<file path="src/rtl/systolic_pkg.sv">
// ----------------------------------------------------------------------------
// systolic_pkg
// Shared definitions for the systolic matrix-multiply array and its result
// drain controller.
//   DIM_DEFAULT / BITS_C_DEFAULT : default array dimension and accumulator
//                                  width, shared with the array itself.
//   c_row_t                      : one C row, DIM signed accumulators.
//   drain_state_t                : drain controller FSM states.
// ----------------------------------------------------------------------------
package systolic_pkg;

  localparam int DIM_DEFAULT    = 8;
  localparam int BITS_C_DEFAULT = 16;

  typedef logic signed [DIM_DEFAULT-1:0][BITS_C_DEFAULT-1:0] c_row_t;

  typedef enum logic [2:0] {
    IDLE = 3'd0,
    SEL  = 3'd1,
    OUT  = 3'd2,
    CLR  = 3'd3,
    DONE = 3'd4
  } drain_state_t;

endpackage

</file>
<file path="src/rtl/systolic_result_drain.sv">
// ----------------------------------------------------------------------------
// systolic_result_drain
// Read-side controller for the systolic array. After a compute pass it walks
// the C-row select from 0 to DIM-1, registers each selected accumulator row
// and presents it as one beat on a valid/ready stream.
//
// Build option: CLEAR_ON_READ_EN -- when defined, each row is zeroed through
// the array's row-write port in the cycle after its beat is accepted. When
// undefined, WrEn and Cin are tied to 0.
//
// Ports:
//   clk, rst_n      clock (rising edge), asynchronous active-low reset
//   start           one-cycle pulse that begins a drain (ignored when busy)
//   busy            high from the cycle after start through the done cycle
//   done            one-cycle pulse once the last row has been handled
//   Crow            registered row select to the array
//   Cout            selected-row accumulators (combinational in Crow)
//   WrEn, Cin       row write port to the array (clear-on-read)
//   out_valid/out_ready/out_data/out_row/out_last   result stream
//   dbg_state       current FSM state, for observation only
//
// Stream handshake: a beat transfers on a rising edge where out_valid and
// out_ready are both 1. While out_valid=1 and the beat has not transferred,
// out_data, out_row and out_last hold stable; out_valid does not depend on
// out_ready, and out_ready may be high before out_valid rises.
// ----------------------------------------------------------------------------
module systolic_result_drain
  import systolic_pkg::*;
#(
  parameter int BITS_C = BITS_C_DEFAULT,
  parameter int DIM    = DIM_DEFAULT
) (
  input  logic                       clk,
  input  logic                       rst_n,
  input  logic                       start,
  output logic                       busy,
  output logic                       done,
  output logic [$clog2(DIM)-1:0]     Crow,
  input  logic [DIM*BITS_C-1:0]      Cout,
  output logic                       WrEn,
  output logic [DIM*BITS_C-1:0]      Cin,
  output logic                       out_valid,
  input  logic                       out_ready,
  output logic [DIM*BITS_C-1:0]      out_data,
  output logic [$clog2(DIM)-1:0]     out_row,
  output logic                       out_last,
  output logic [2:0]                 dbg_state
);

  localparam int RW = $clog2(DIM);
  localparam logic [RW-1:0] LAST_ROW = RW'(DIM - 1);

  drain_state_t           state_q, state_d;
  logic [RW-1:0]          row_cnt_q, row_cnt_d;
  logic                   out_valid_q, out_valid_d;
  logic [DIM*BITS_C-1:0]  out_data_q, out_data_d;
  logic [RW-1:0]          out_row_q, out_row_d;
  logic                   out_last_q, out_last_d;
  logic                   advance;

  always_ff @(posedge clk or negedge rst_n) begin
    if (!rst_n) begin
      state_q     <= IDLE;
      row_cnt_q   <= '0;
      out_valid_q <= 1'b0;
      out_data_q  <= '0;
      out_row_q   <= '0;
      out_last_q  <= 1'b0;
    end else begin
      state_q     <= state_d;
      row_cnt_q   <= row_cnt_d;
      out_valid_q <= out_valid_d;
      out_data_q  <= out_data_d;
      out_row_q   <= out_row_d;
      out_last_q  <= out_last_d;
    end
  end

  always_comb begin
    state_d     = state_q;
    row_cnt_d   = row_cnt_q;
    out_valid_d = out_valid_q;
    out_data_d  = out_data_q;
    out_row_d   = out_row_q;
    out_last_d  = out_last_q;
    advance     = 1'b0;

    case (state_q)
      IDLE: begin
        if (start) begin
          row_cnt_d = '0;
          state_d   = SEL;
        end
      end
      SEL: begin
        // Crow has been stable on row_cnt for this whole cycle, so Cout is
        // the settled row.
        out_data_d  = Cout;
        out_row_d   = row_cnt_q;
        out_last_d  = (row_cnt_q == LAST_ROW);
        out_valid_d = 1'b1;
        state_d     = OUT;
      end
      OUT: begin
        if (out_ready) begin
          out_valid_d = 1'b0;
`ifdef CLEAR_ON_READ_EN
          state_d = CLR;
`else
          advance = 1'b1;
`endif
        end
      end
      CLR: begin
        advance = 1'b1;
      end
      DONE: begin
        // Leave the row select at 0 for the next pass.
        row_cnt_d = '0;
        state_d   = IDLE;
      end
      default: begin
        state_d = IDLE;
      end
    endcase

    // Shared "next row or finish" decision after a row is fully handled.
    if (advance) begin
      if (row_cnt_q == LAST_ROW) begin
        state_d = DONE;
      end else begin
        row_cnt_d = row_cnt_q + 1'b1;
        state_d   = SEL;
      end
    end
  end

  // The row counter doubles as the registered row select: it only moves on
  // the transition into SEL (and back to 0 after DONE).
  assign Crow      = row_cnt_q;
  assign busy      = (state_q != IDLE);
  assign done      = (state_q == DONE);
  assign out_valid = out_valid_q;
  assign out_data  = out_data_q;
  assign out_row   = out_row_q;
  assign out_last  = out_last_q;
  assign dbg_state = state_q;
  assign Cin       = '0;

`ifdef CLEAR_ON_READ_EN
  assign WrEn = (state_q == CLR);
`else
  assign WrEn = 1'b0;
`endif

endmodule

</file>
<file path="config.mk">
export PLATFORM = ihp-sg13g2
export DESIGN_NAME = systolic_result_drain
export DESIGN_NICKNAME = d
export VERILOG_FILES = /design/src/rtl/systolic_pkg.sv /design/src/rtl/systolic_result_drain.sv
export SDC_FILE = /design/constraint.sdc
export NUM_CORES = 1
export LEC_CHECK = 0
export BUFFER_PORTS_ARGS = -buffer_cell sg13g2_buf_2
export CORE_MARGIN = 25
export CORE_UTILIZATION = 45
export CTS_CLUSTER_DIAMETER = 120
export DETAILED_ROUTE_END_ITERATION = 12
export PLACE_DENSITY = 0.79
export REMOVE_ABC_BUFFERS = 1
export SKIP_CTS_REPAIR_TIMING = 1
export SYNTH_ARGS = -nofsm -noshare
export SYNTH_HDL_FRONTEND = slang
export SYNTH_SLANG_ARGS = --single-unit
</file>
<file path="constraint.sdc">
create_clock -name clk -period 1.45 [get_ports clk]
set_clock_uncertainty 0.15 [all_clocks]
set_input_delay 0.29 -clock clk [delete_from_list [all_inputs] [get_ports clk]]
set_output_delay 0.29 -clock clk [all_outputs]
set_load 0.03 [all_outputs]
</file>
==> Yosys cells after proc, flatten, opt, wreduce, memory -nomap -nowiden <==
Index checks and enable logic that the tools add are counted.
{ "classes": {"n_mux": 12, "add_sub_neg": 1, "eq_ne": 8, "n_reduce_logical": 6} }
{ "op_table": {"columns": ["op", "count"], "rows": [
  ["$mux 3", 6],
  ["$pmux 3 s3", 1],
  ["$eq 3x2->1 const B", 2],
  ["$eq 3x3->1 const B", 2],
  ["$pmux 3 s2", 1],
  ["$pmux 1 s2", 2],
  ["$reduce_and 2->1", 2],
  ["$add 3x1->3 const B", 1],
  ["$eq 3x1->1 const B", 1],
  ["$logic_not 3->1", 1],
  ["$ne 3x3->1 const B", 1],
  ["$reduce_bool 3->1", 1],
  ["$mux 1", 2],
  ["$ne 2x1->1 const B", 1],
  ["$ne 2x2->1 const B", 1],
  ["$reduce_bool 2->1", 1],
  ["$reduce_or 2->1", 1]
]} }
{ "totals": {"ff_bits": 139, "out_inout_bits": 270} }

==> Depth between registers and ports, before layout <==
Gate-level depths: netlist of run 1.
{ "logic_depth": {"depth_word": 4, "ltp_mapped": 6, "ltp_nobuf": 3} }

==> Worst setup path after synthesis of run 1 <==
OpenSTA, ideal clock, no wires.
{ "synth_path": {"path_type": "flip-flop to flip-flop", "start": "register state_q[1] (netlist: dbg_state[1])", "end": "register out_data_q[100] (netlist: out_data[100])", "arrival_ps": 867, "setup_ps": 122, "slack_ps": 311, "path_stages_with_launch": 7, "cell_sequence": "dfrbpq_1 > nor2_2 > nand2_1 > buf_4 > buf_16 > buf_16 > mux2_1"} }
{ "synth_between": {"elab_chain_len": 1} }
{ "synth_lines": {"columns": ["element", "line_no", "rtl"], "rows": [
  ["from (decl)", "systolic_result_drain.sv:53", "drain_state_t state_q, state_d;"],
  ["from (signal assigned)", "systolic_result_drain.sv:70", "state_q <= state_d;"],
  ["$eq 3x1->1", "systolic_result_drain.sv:88", "case (state_q)"],
  ["to (signal assigned)", "systolic_result_drain.sv:73", "out_data_q <= out_data_d;"],
  ["to (decl)", "systolic_result_drain.sv:56", "logic [DIM*BITS_C-1:0] out_data_q, out_data_d;"]
]} }
Every way passes these cells.
A chain may end at the register's enable or synchronous reset.

==> Worst setup path in the final report of run 1 <==
{ "layout_path": {"start": "register state_q[1] (netlist: dbg_state[1])", "end": "output done"} }
{ "layout_between": {"elab_chain_len": 1} }
{ "layout_lines": {"columns": ["element", "line_no", "rtl"], "rows": [
  ["$eq 3x3->1", "systolic_result_drain.sv:142", "assign done = (state_q == DONE);"],
  ["to (decl)", "systolic_result_drain.sv:37", "output logic done,"]
]} }
Every way passes these cells.

==> impl_metrics.env, run 1 <==
export IMPL_critPathLaunchType="register"
export IMPL_fin_area_um2=17100
export IMPL_outcome="complete, but fails checks"
export IMPL_reg2reg_depth=6
export IMPL_yosysTopAreaCell="dfrbpq_1"
export IMPL_wl_per_cell_um=38.1
export IMPL_synth_cell_types=22
export IMPL_arrival_ns=0.94
export IMPL_syn_area_um2=11000
export IMPL_vias=4926
export IMPL_place_congestion=0.746
export IMPL_drv_cap=0
export IMPL_avgSynthCellArea_um2=24.3
export IMPL_numPortBuffers=272
export IMPL_grt_pass1_vias=4671
export IMPL_final_cell_mix="281 x buf_2, 139 x dfrbpq_1, 133 x mux2_1"
export IMPL_die_y_um=206
export IMPL_rows=40
export IMPL_worst_ir_drop_vdd_mv=14.5
export IMPL_dpl_hpwl_um=25800
export IMPL_start_util_pct=46.6
export IMPL_finalNonFillerCells=951
export IMPL_via_per_inst=5.18
export IMPL_wl_um=36200
export IMPL_grt_max_degree=17
export IMPL_end_kind="output port"
export IMPL_path_clk_slew_ns=0.02
export IMPL_core_um2=23500
export IMPL_hold_viol_final=0
export IMPL_violations="max-fanout violations"
export IMPL_layout_drive_gt1_share_pct=35.5
export IMPL_htree_levels=5
export IMPL_multiInputGateArea_um2=2690
export IMPL_numCtsBuffers=49
export IMPL_cp_max_fo=7
export IMPL_ys_seq_area_share_pct=62.1
export IMPL_nets=1074
export IMPL_dieArea_um2=42500
export IMPL_fill_cells=823
export IMPL_post_route_drc_count=0
export IMPL_ys_ff_latch=139
export IMPL_finalMaxSlewViolations=0
export IMPL_nWellTaps=0
export IMPL_dp_cells=760
export IMPL_hold_path_depth=3
export IMPL_cts_sinks=139
export IMPL_cp_required_ns=1.01
export IMPL_seq_area_um2=6810
export IMPL_p_leak_nw=610
export IMPL_max_slew_margin_rel_pct=90.0
export IMPL_hold_class="input port to register"
export IMPL_cts_root_buf="buf_8"
export IMPL_cts_tree="built"
export IMPL_fin_hold_ws_ns=0.0607
export IMPL_setup_viol=0
export IMPL_fanout_violations=1
export IMPL_area_delta_synth_final_pct=56.0
export IMPL_p_per_area_nw_per_um2=1180
export IMPL_antenna_found_initial=0
export IMPL_synth_top_area_share_pct=62.1
export IMPL_finish_utilization_pct=72.7
export IMPL_grt_ovfl_total=0
export IMPL_postPlaceCellArea_um2=13400
export IMPL_fin_crit_ns=1.38
export IMPL_die_w_um=206
export IMPL_cts_buffer_depth=3
export IMPL_grt_usage_pct=9.23
export IMPL_max_clock_freq_mhz=727
export IMPL_yosys_warnings=1
export IMPL_grt_pass1_wl_um=41300
export IMPL_diodes=0
export IMPL_syn_inst=451
export IMPL_final_common_cell="buf_2"
export IMPL_fin_crit_sh_pct=94.9
export IMPL_tightest_slew_ns=0.251
export IMPL_clk_latency_ns=0.36
export IMPL_ant_nets=0
export IMPL_drtIter0Drc=271
export IMPL_critical_path_class="register to output port"
export IMPL_io_pins=402
export IMPL_synth_area_leaders="dfrbpq_1 62%, mux2_1 22%, buf_1 8.5%, buf_16 3.7%, buf_4 0.79%"
export IMPL_firstDrtPassIters=6
==> critical path, stage by stage, from the launching register on <==
cell and delay [ns]:
dfrbpq_1 0.24, nor2_2 0.12, and2_1 0.11, buf_2 0.11
==> cells by family after synthesis <==
group	after synthesis	share of synthesized area [%]
buf+inv	148	13.3
other cells	1	0.0662
compound gates	7	0.695
mux	133	22.0
simple gates	23	1.84
flops	139	62.1
==> synthesized netlist by cell type <==
master,instances
nor2_2,1
and3_1,1
a21oi_1,3
or2_1,2
nor4_1,1
buf_4,6
nor2b_1,1
and2_1,1
a21o_1,2
dfrbpq_1,139
mux2_1,133
inv_1,4
nor3_1,2
a221oi_1,1
nand3_1,4
nand2b_1,2
tielo,1
buf_1,129
nand2_1,4
buf_16,9
o21ai_1,1
nor2_1,4
==> metrics by stage <==
step                      total power (W)  setup slack [ns]  TNS [ns]
final                              0.0202            0.0736         0
after global routing               0.0209          -0.00280  -0.00280
after CTS                          0.0198           -0.0865    -0.140
after detailed placement           0.0151             0.187         0
after global placement             0.0149             0.232         0
after floorplan                    0.0124             -2.42   -318.84
==> registers in the layout, indices dropped and copies added (netlist names) <==
register,count
dbg_state,3
out_valid,1
out_last,1
out_row,3
Crow,3
out_data,128
==> power by group <==
part	internal, W	switching [W]	total, W
logic	0.00307	0.00385	0.00692
registers	0.00784	0.000762	0.00860
clock network	0.00329	0.00139	0.00468
==> metal layers <==
layer   wire length, µm  global-route usage, %
Metal5                4                      0
Metal4              981                      0
Metal2            18800                   20.8
Metal3            16500                   16.5
==> worst paths after layout <==
path | from | to | slack, ns
worst min register to register | out_data[80]$_DFFE_PN0P_ | out_data[80]$_DFFE_PN0P_ | 0.16
worst max register to register | dbg_state[1]$_DFFE_PN0P_ | out_data[83]$_DFFE_PN0P_ | 0.12
worst max-delay path | dbg_state[1]$_DFFE_PN0P_ | done | 0.07
max in group asynchronous | rst_n | out_data[51]$_DFFE_PN0P_ | 0.67
min in group asynchronous | rst_n | out_data[35]$_DFFE_PN0P_ | 0.12
worst min-delay path | out_ready | dbg_state[2]$_DFFE_PN0P_ | 0.06
==> area by class of cell <==
type,instances,share of cell area (%)
clock buffer,49,8.79
clock inverter,11,0.350
sequential,139,39.8
multi-input combinational,163,15.8
tie,129,5.47
inverter,4,0.127
timing repair buffer,456,29.7
Power figures use the tool's default switching activity.
==> inputs of run 2 (changes only) <==
CTS_CLUSTER_SIZE = 8   (was not set)
clock period = 1.4 ns   (was 1.45 ns; I/O delays follow)
==> impl_metrics.env, run 2 (synthesized netlist as in run 1, its figures left out) <==
export IMPL_fanout_violations=1
export IMPL_final_common_cell="buf_2"
export IMPL_grt_pass1_wl_um=42300
export IMPL_wl_per_cell_um=39.0
export IMPL_io_pins=402
export IMPL_htree_levels=5
export IMPL_layout_drive_gt1_share_pct=35.8
export IMPL_drtIter0Drc=327
export IMPL_place_congestion=0.745
export IMPL_fill_cells=841
export IMPL_fin_hold_ws_ns=0.0349
export IMPL_p_leak_nw=604
export IMPL_tightest_slew_ns=0.254
export IMPL_cp_required_ns=0.97
export IMPL_core_um2=23500
export IMPL_wl_um=37100
export IMPL_crit_chain="nor2_2 > and2_1 > buf_2"
export IMPL_diodes=0
export IMPL_rsz0062_at_grt="false"
export IMPL_die_y_um=206
export IMPL_grt_max_degree=17
export IMPL_critical_path_buf_inv_count=1
export IMPL_via_per_inst=5.27
export IMPL_start_util_pct=46.6
export IMPL_die_w_um=206
export IMPL_p_per_area_nw_per_um2=1220
export IMPL_violations="max-fanout violations"
export IMPL_fin_crit_ns=1.32
export IMPL_area_delta_synth_final_pct=56.0
export IMPL_largest_reg_flops=128
export IMPL_numCtsBuffers=49
export IMPL_antenna_found_initial=0
export IMPL_grt_ovfl_total=0
export IMPL_cts_tree="built"
export IMPL_path_clk_slew_ns=0.03
export IMPL_cp_max_fo=4
export IMPL_rows=40
export IMPL_post_route_drc_count=0
export IMPL_fin_crit_sh_pct=94.6
export IMPL_dpl_hpwl_um=26200
export IMPL_outcome="complete, but fails checks"
export IMPL_critical_path_class="register to output port"
export IMPL_crit_slowest_cell="dfrbpq_1"
export IMPL_ant_nets=0
export IMPL_cts_root_buf="buf_8"
export IMPL_worst_path_dominant_cell_family="simple AND/OR/NAND/NOR gates"
export IMPL_max_stage_delay_ns=0.20
export IMPL_arrival_ns=0.89
export IMPL_hold_viol_final=0
export IMPL_firstDrtPassIters=6
export IMPL_setup_viol=0
export IMPL_final_cell_mix="280 x buf_2, 138 x dfrbpq_1, 133 x mux2_1"
export IMPL_grt_usage_pct=9.47
export IMPL_worst_ir_drop_vdd_mv=10.2
export IMPL_finalMaxSlewViolations=0
export IMPL_numPortBuffers=272
export IMPL_nets=1073
export IMPL_cts_sinks=139
export IMPL_critPathLaunchType="register"
export IMPL_vias=5004
export IMPL_drv_cap=0
export IMPL_max_slew_margin_rel_pct=89.9
export IMPL_clk_latency_ns=0.37
export IMPL_nWellTaps=0
export IMPL_end_kind="output port"
export IMPL_max_clock_freq_mhz=755
export IMPL_dieArea_um2=42500
export IMPL_pre_cts_slack_ns=0.0368
export IMPL_grt_pass1_vias=4664
export IMPL_hold_class="input port to async pin"
export IMPL_fin_ws_ns=0.0750
export IMPL_cts_buffer_depth=3
run 2: cell count changes in the layout (fill, tap and decap cells not counted):
cell,change
buf_1,-2
buf_2,-1
buf_4,+3
buf_8,-1
dfrbpq_1,-1
dfrbpq_2,+1
run 2: where the power goes:
group          total [W]  switching (W)  internal (W)
Sequential       0.00891       0.000793       0.00812
Combinational    0.00713        0.00398       0.00314
Clock            0.00491        0.00150       0.00341
Total             0.0209        0.00628        0.0147
run 2: final timing paths:
check                                     startpoint  slack (ns)  cells after the start                        end
min in group clk                           out_ready        0.05                      3   dbg_state[2]$_DFFE_PN0P_
max in group asynchronous                      rst_n        0.41                      4     out_row[1]$_DFFE_PN0P_
max                         dbg_state[1]$_DFFE_PN0P_        0.08                      3                       done
min                                            rst_n        0.03                      1  out_data[121]$_DFFE_PN0P_
max reg2reg                 dbg_state[1]$_DFFE_PN0P_        0.09                      6   out_data[28]$_DFFE_PN0P_
min reg2reg                out_data[101]$_DFFE_PN0P_        0.16                      1  out_data[101]$_DFFE_PN0P_
run 2: cell type report:
| cell class | instances | area, µm² | share of cell area [%] |
|---|---|---|---|
| tie cells | 129 | 936 | 5.47 |
| repair buffers | 455 | 5070 | 29.7 |
| flip-flops and latches | 139 | 6810 | 39.8 |
| clock inverters | 11 | 59.9 | 0.350 |
| inverters | 4 | 21.8 | 0.127 |
| clock buffers | 49 | 1500 | 8.79 |
| multi-input cells | 163 | 2690 | 15.8 |
run 2: metal layers:
metal / GRT usage [%] / part of all wire, % / wire [µm] / vias to the layer above
Metal5: 0 / 0 / 0 / -
Metal4: 0.156 / 2.4 / 896 / 0
Metal3: 16.6 / 45 / 16700 / 137
Metal2: 21.7 / 52 / 19400 / 2488
Metal1: - / - / - / 2379
run 2: worst register-to-register path: stages (launching register included):
cell      delay, ns
dfrbpq_1       0.21
nor2_2         0.06
nand2_1        0.09
buf_8          0.11
buf_4          0.12
buf_1          0.23
mux2_1         0.23
run 2: through the flow:
stage                     setup TNS (ns)  utilization (%)  area [µm²]  cells  power [W]
after floorplan                  -325.44                -       10500    435     0.0126
after global placement                 0             57.0       13400    758     0.0154
after detailed placement               0             57.1       13400    760     0.0156
after CTS                         -0.179             63.7       15000    820     0.0205
after global routing                   0             72.7       17100    950     0.0217
final                                  0             72.7       17100    950     0.0209
==> inputs of run 3 (changes only) <==
PLACE_DENSITY = not set   (was 0.79)
PLACE_DENSITY_LB_ADDON = 0.15   (was not set)
==> impl_metrics.env, run 3 (synthesized netlist as in run 1, its figures left out) <==
export IMPL_outcome="complete, but fails checks"
export IMPL_violations="max-fanout violations"
export IMPL_p_clk_share_pct=23.4
export IMPL_die_w_um=206
export IMPL_largest_reg_flops=128
export IMPL_rsz0062_at_grt="false"
export IMPL_nWellTaps=0
export IMPL_grt_pass1_vias=4720
export IMPL_worst_ir_drop_vdd_mv=15.7
export IMPL_grt_ovfl_total=0
export IMPL_drv_cap=0
export IMPL_path_clk_slew_ns=0.03
export IMPL_postPlaceCellArea_um2=13400
export IMPL_cp_required_ns=0.97
export IMPL_io_pins=402
export IMPL_p_leak_nw=588
export IMPL_comb_power_share_pct=33.9
export IMPL_max_clock_freq_mhz=751
export IMPL_antenna_found_initial=0
export IMPL_startpoint="dbg_state[1]$_DFFE_PN0P_"
export IMPL_start_util_pct=46.6
export IMPL_fill_cells=910
export IMPL_rows=40
export IMPL_critical_path_buf_inv_count=1
export IMPL_cts_buffer_depth=3
export IMPL_die_y_um=206
export IMPL_max_stage_delay_ns=0.24
export IMPL_finalMaxSlewViolations=0
export IMPL_p_per_area_nw_per_um2=1210
export IMPL_via_per_inst=4.97
export IMPL_critPathLaunchType="register"
export IMPL_crit_chain="nor2_2 > and2_1 > buf_2"
export IMPL_dieArea_um2=42500
export IMPL_place_congestion=0.708
export IMPL_grt_max_degree=17
export IMPL_area_delta_synth_final_pct=56.1
export IMPL_cp_max_fo=7
export IMPL_critical_path_class="register to output port"
export IMPL_p_seq_share_pct=42.8
export IMPL_numPortBuffers=272
export IMPL_post_route_drc_count=0
export IMPL_setup_viol=0
export IMPL_power_switching_share_pct=29.2
export IMPL_finalNonFillerCells=952
export IMPL_firstDrtPassIters=4
export IMPL_layout_drive_gt1_share_pct=35.4
export IMPL_r2r_slack_ns=0.07
export IMPL_numCtsBuffers=49
export IMPL_tightest_slew_ns=0.233
export IMPL_end_kind="output port"
export IMPL_cts_sinks=139
export IMPL_cts_tree="built"
export IMPL_grt_usage_pct=9.16
export IMPL_fin_area_um2=17100
export IMPL_reg2reg_depth=6
export IMPL_core_um2=23500
export IMPL_arrival_ns=0.90
export IMPL_p_int_w=0.0147
export IMPL_dpl_hpwl_um=25800
export IMPL_seq_area_um2=6810
export IMPL_fin_crit_ns=1.33
export IMPL_grt_pass1_wl_um=41100
export IMPL_worst_path_dominant_cell_family="flip-flops"
export IMPL_final_cell_mix="279 x buf_2, 139 x dfrbpq_1, 133 x mux2_1"
export IMPL_reg2reg_from="dbg_state[1]$_DFFE_PN0P_"
export IMPL_r2r_end="out_data[53]$_DFFE_PN0P_"
export IMPL_diodes=0
export IMPL_fanout_violations=1
export IMPL_nets=1075
export IMPL_cts_root_buf="buf_8"
export IMPL_cp_endpoint="done"
export IMPL_wl_per_cell_um=36.3
export IMPL_htree_levels=5
export IMPL_hold_viol_final=0
export IMPL_cp_num_cells=3
export IMPL_hold_class="input port to register"
export IMPL_power_switching_w=0.00606
export IMPL_max_slew_margin_rel_pct=90.7
export IMPL_fin_crit_sh_pct=95.1
export IMPL_crit_slowest_cell="dfrbpq_1"
export IMPL_drtIter0Drc=243
export IMPL_clk_latency_ns=0.36
export IMPL_dp_cells=763
export IMPL_ant_nets=0
export IMPL_final_common_cell="buf_2"
export IMPL_wl_um=34600
export IMPL_multiInputGateArea_um2=2690
export IMPL_vias=4733
==> run 3: cell count changes in the layout (fill, tap and decap cells not counted), sizes merged <==
| cell | previous run | this run |
|---|---|---|
| buf | 375 | 377 |
==> run 3: metrics by stage <==
step | utilization (%) | total power [W] | hold WS, ns | worst slack [ns] | TNS (ns)
floorplan | - | 0.0126 | 0.227 | -2.47 | -325.44
global placement | 57.1 | 0.0155 | 0.158 | 0.147 | 0
detailed placement | 57.1 | 0.0156 | 0.159 | 0.103 | 0
CTS | 63.8 | 0.0204 | -0.0691 | 0.00871 | 0
global route | 72.7 | 0.0215 | 0.0439 | 0.0111 | 0
finish | 72.7 | 0.0207 | 0.0429 | 0.0686 | 0
==> run 3: worst reg2reg max path, stage by stage (launching register included) <==
cell and delay (ns):
dfrbpq_1 0.26, nor2_2 0.07, nand2_1 0.06, buf_8 0.09, buf_4 0.11, buf_1 0.22, mux2_1 0.23
==> run 3: worst min-delay path by stage <==
stage	slack (ns)	depth (start not counted)	endpoint	from
after floorplan	0.23	0	Crow[0]$_DFF_PN0_	rst_n
after global placement	0.16	1	out_data[6]$_DFFE_PN0P_	out_data[6]$_DFFE_PN0P_
after detailed placement	0.16	1	out_data[56]$_DFFE_PN0P_	out_data[56]$_DFFE_PN0P_
after CTS	-0.07	2	out_data[57]$_DFFE_PN0P_	Cout[57]
after global routing	0.04	3	dbg_state[2]$_DFFE_PN0P_	out_ready
final	0.04	3	dbg_state[2]$_DFFE_PN0P_	out_ready
==> run 3: power groups by stage <==
| stage | logic [W] | registers (W) | clock network (W) |
|---|---|---|---|
| floorplan | 0.00233 | 0.0103 | 0 |
| global placement | 0.00665 | 0.00882 | 0 |
| detailed placement | 0.00674 | 0.00884 | 0 |
| CTS | 0.00674 | 0.00883 | 0.00487 |
| global route | 0.00741 | 0.00902 | 0.00508 |
| finish | 0.00702 | 0.00886 | 0.00484 |
==> run 3: metal layers <==
layer	vias to the layer above	wire length (µm)	global-route usage, %
Metal1	2380	-	-
Metal2	2265	17900	20.3
Metal3	84	16000	16.5
Metal4	4	643	0.135
Metal5	-	15	0
==> run 3: cell type report <==
class,count,area share (%)
clock buffers,49,8.79
clock inverters,11,0.350
inverters,4,0.127
multi-input cells,163,15.8
flip-flops and latches,139,39.8
tie cells,129,5.47
repair buffers,457,29.7
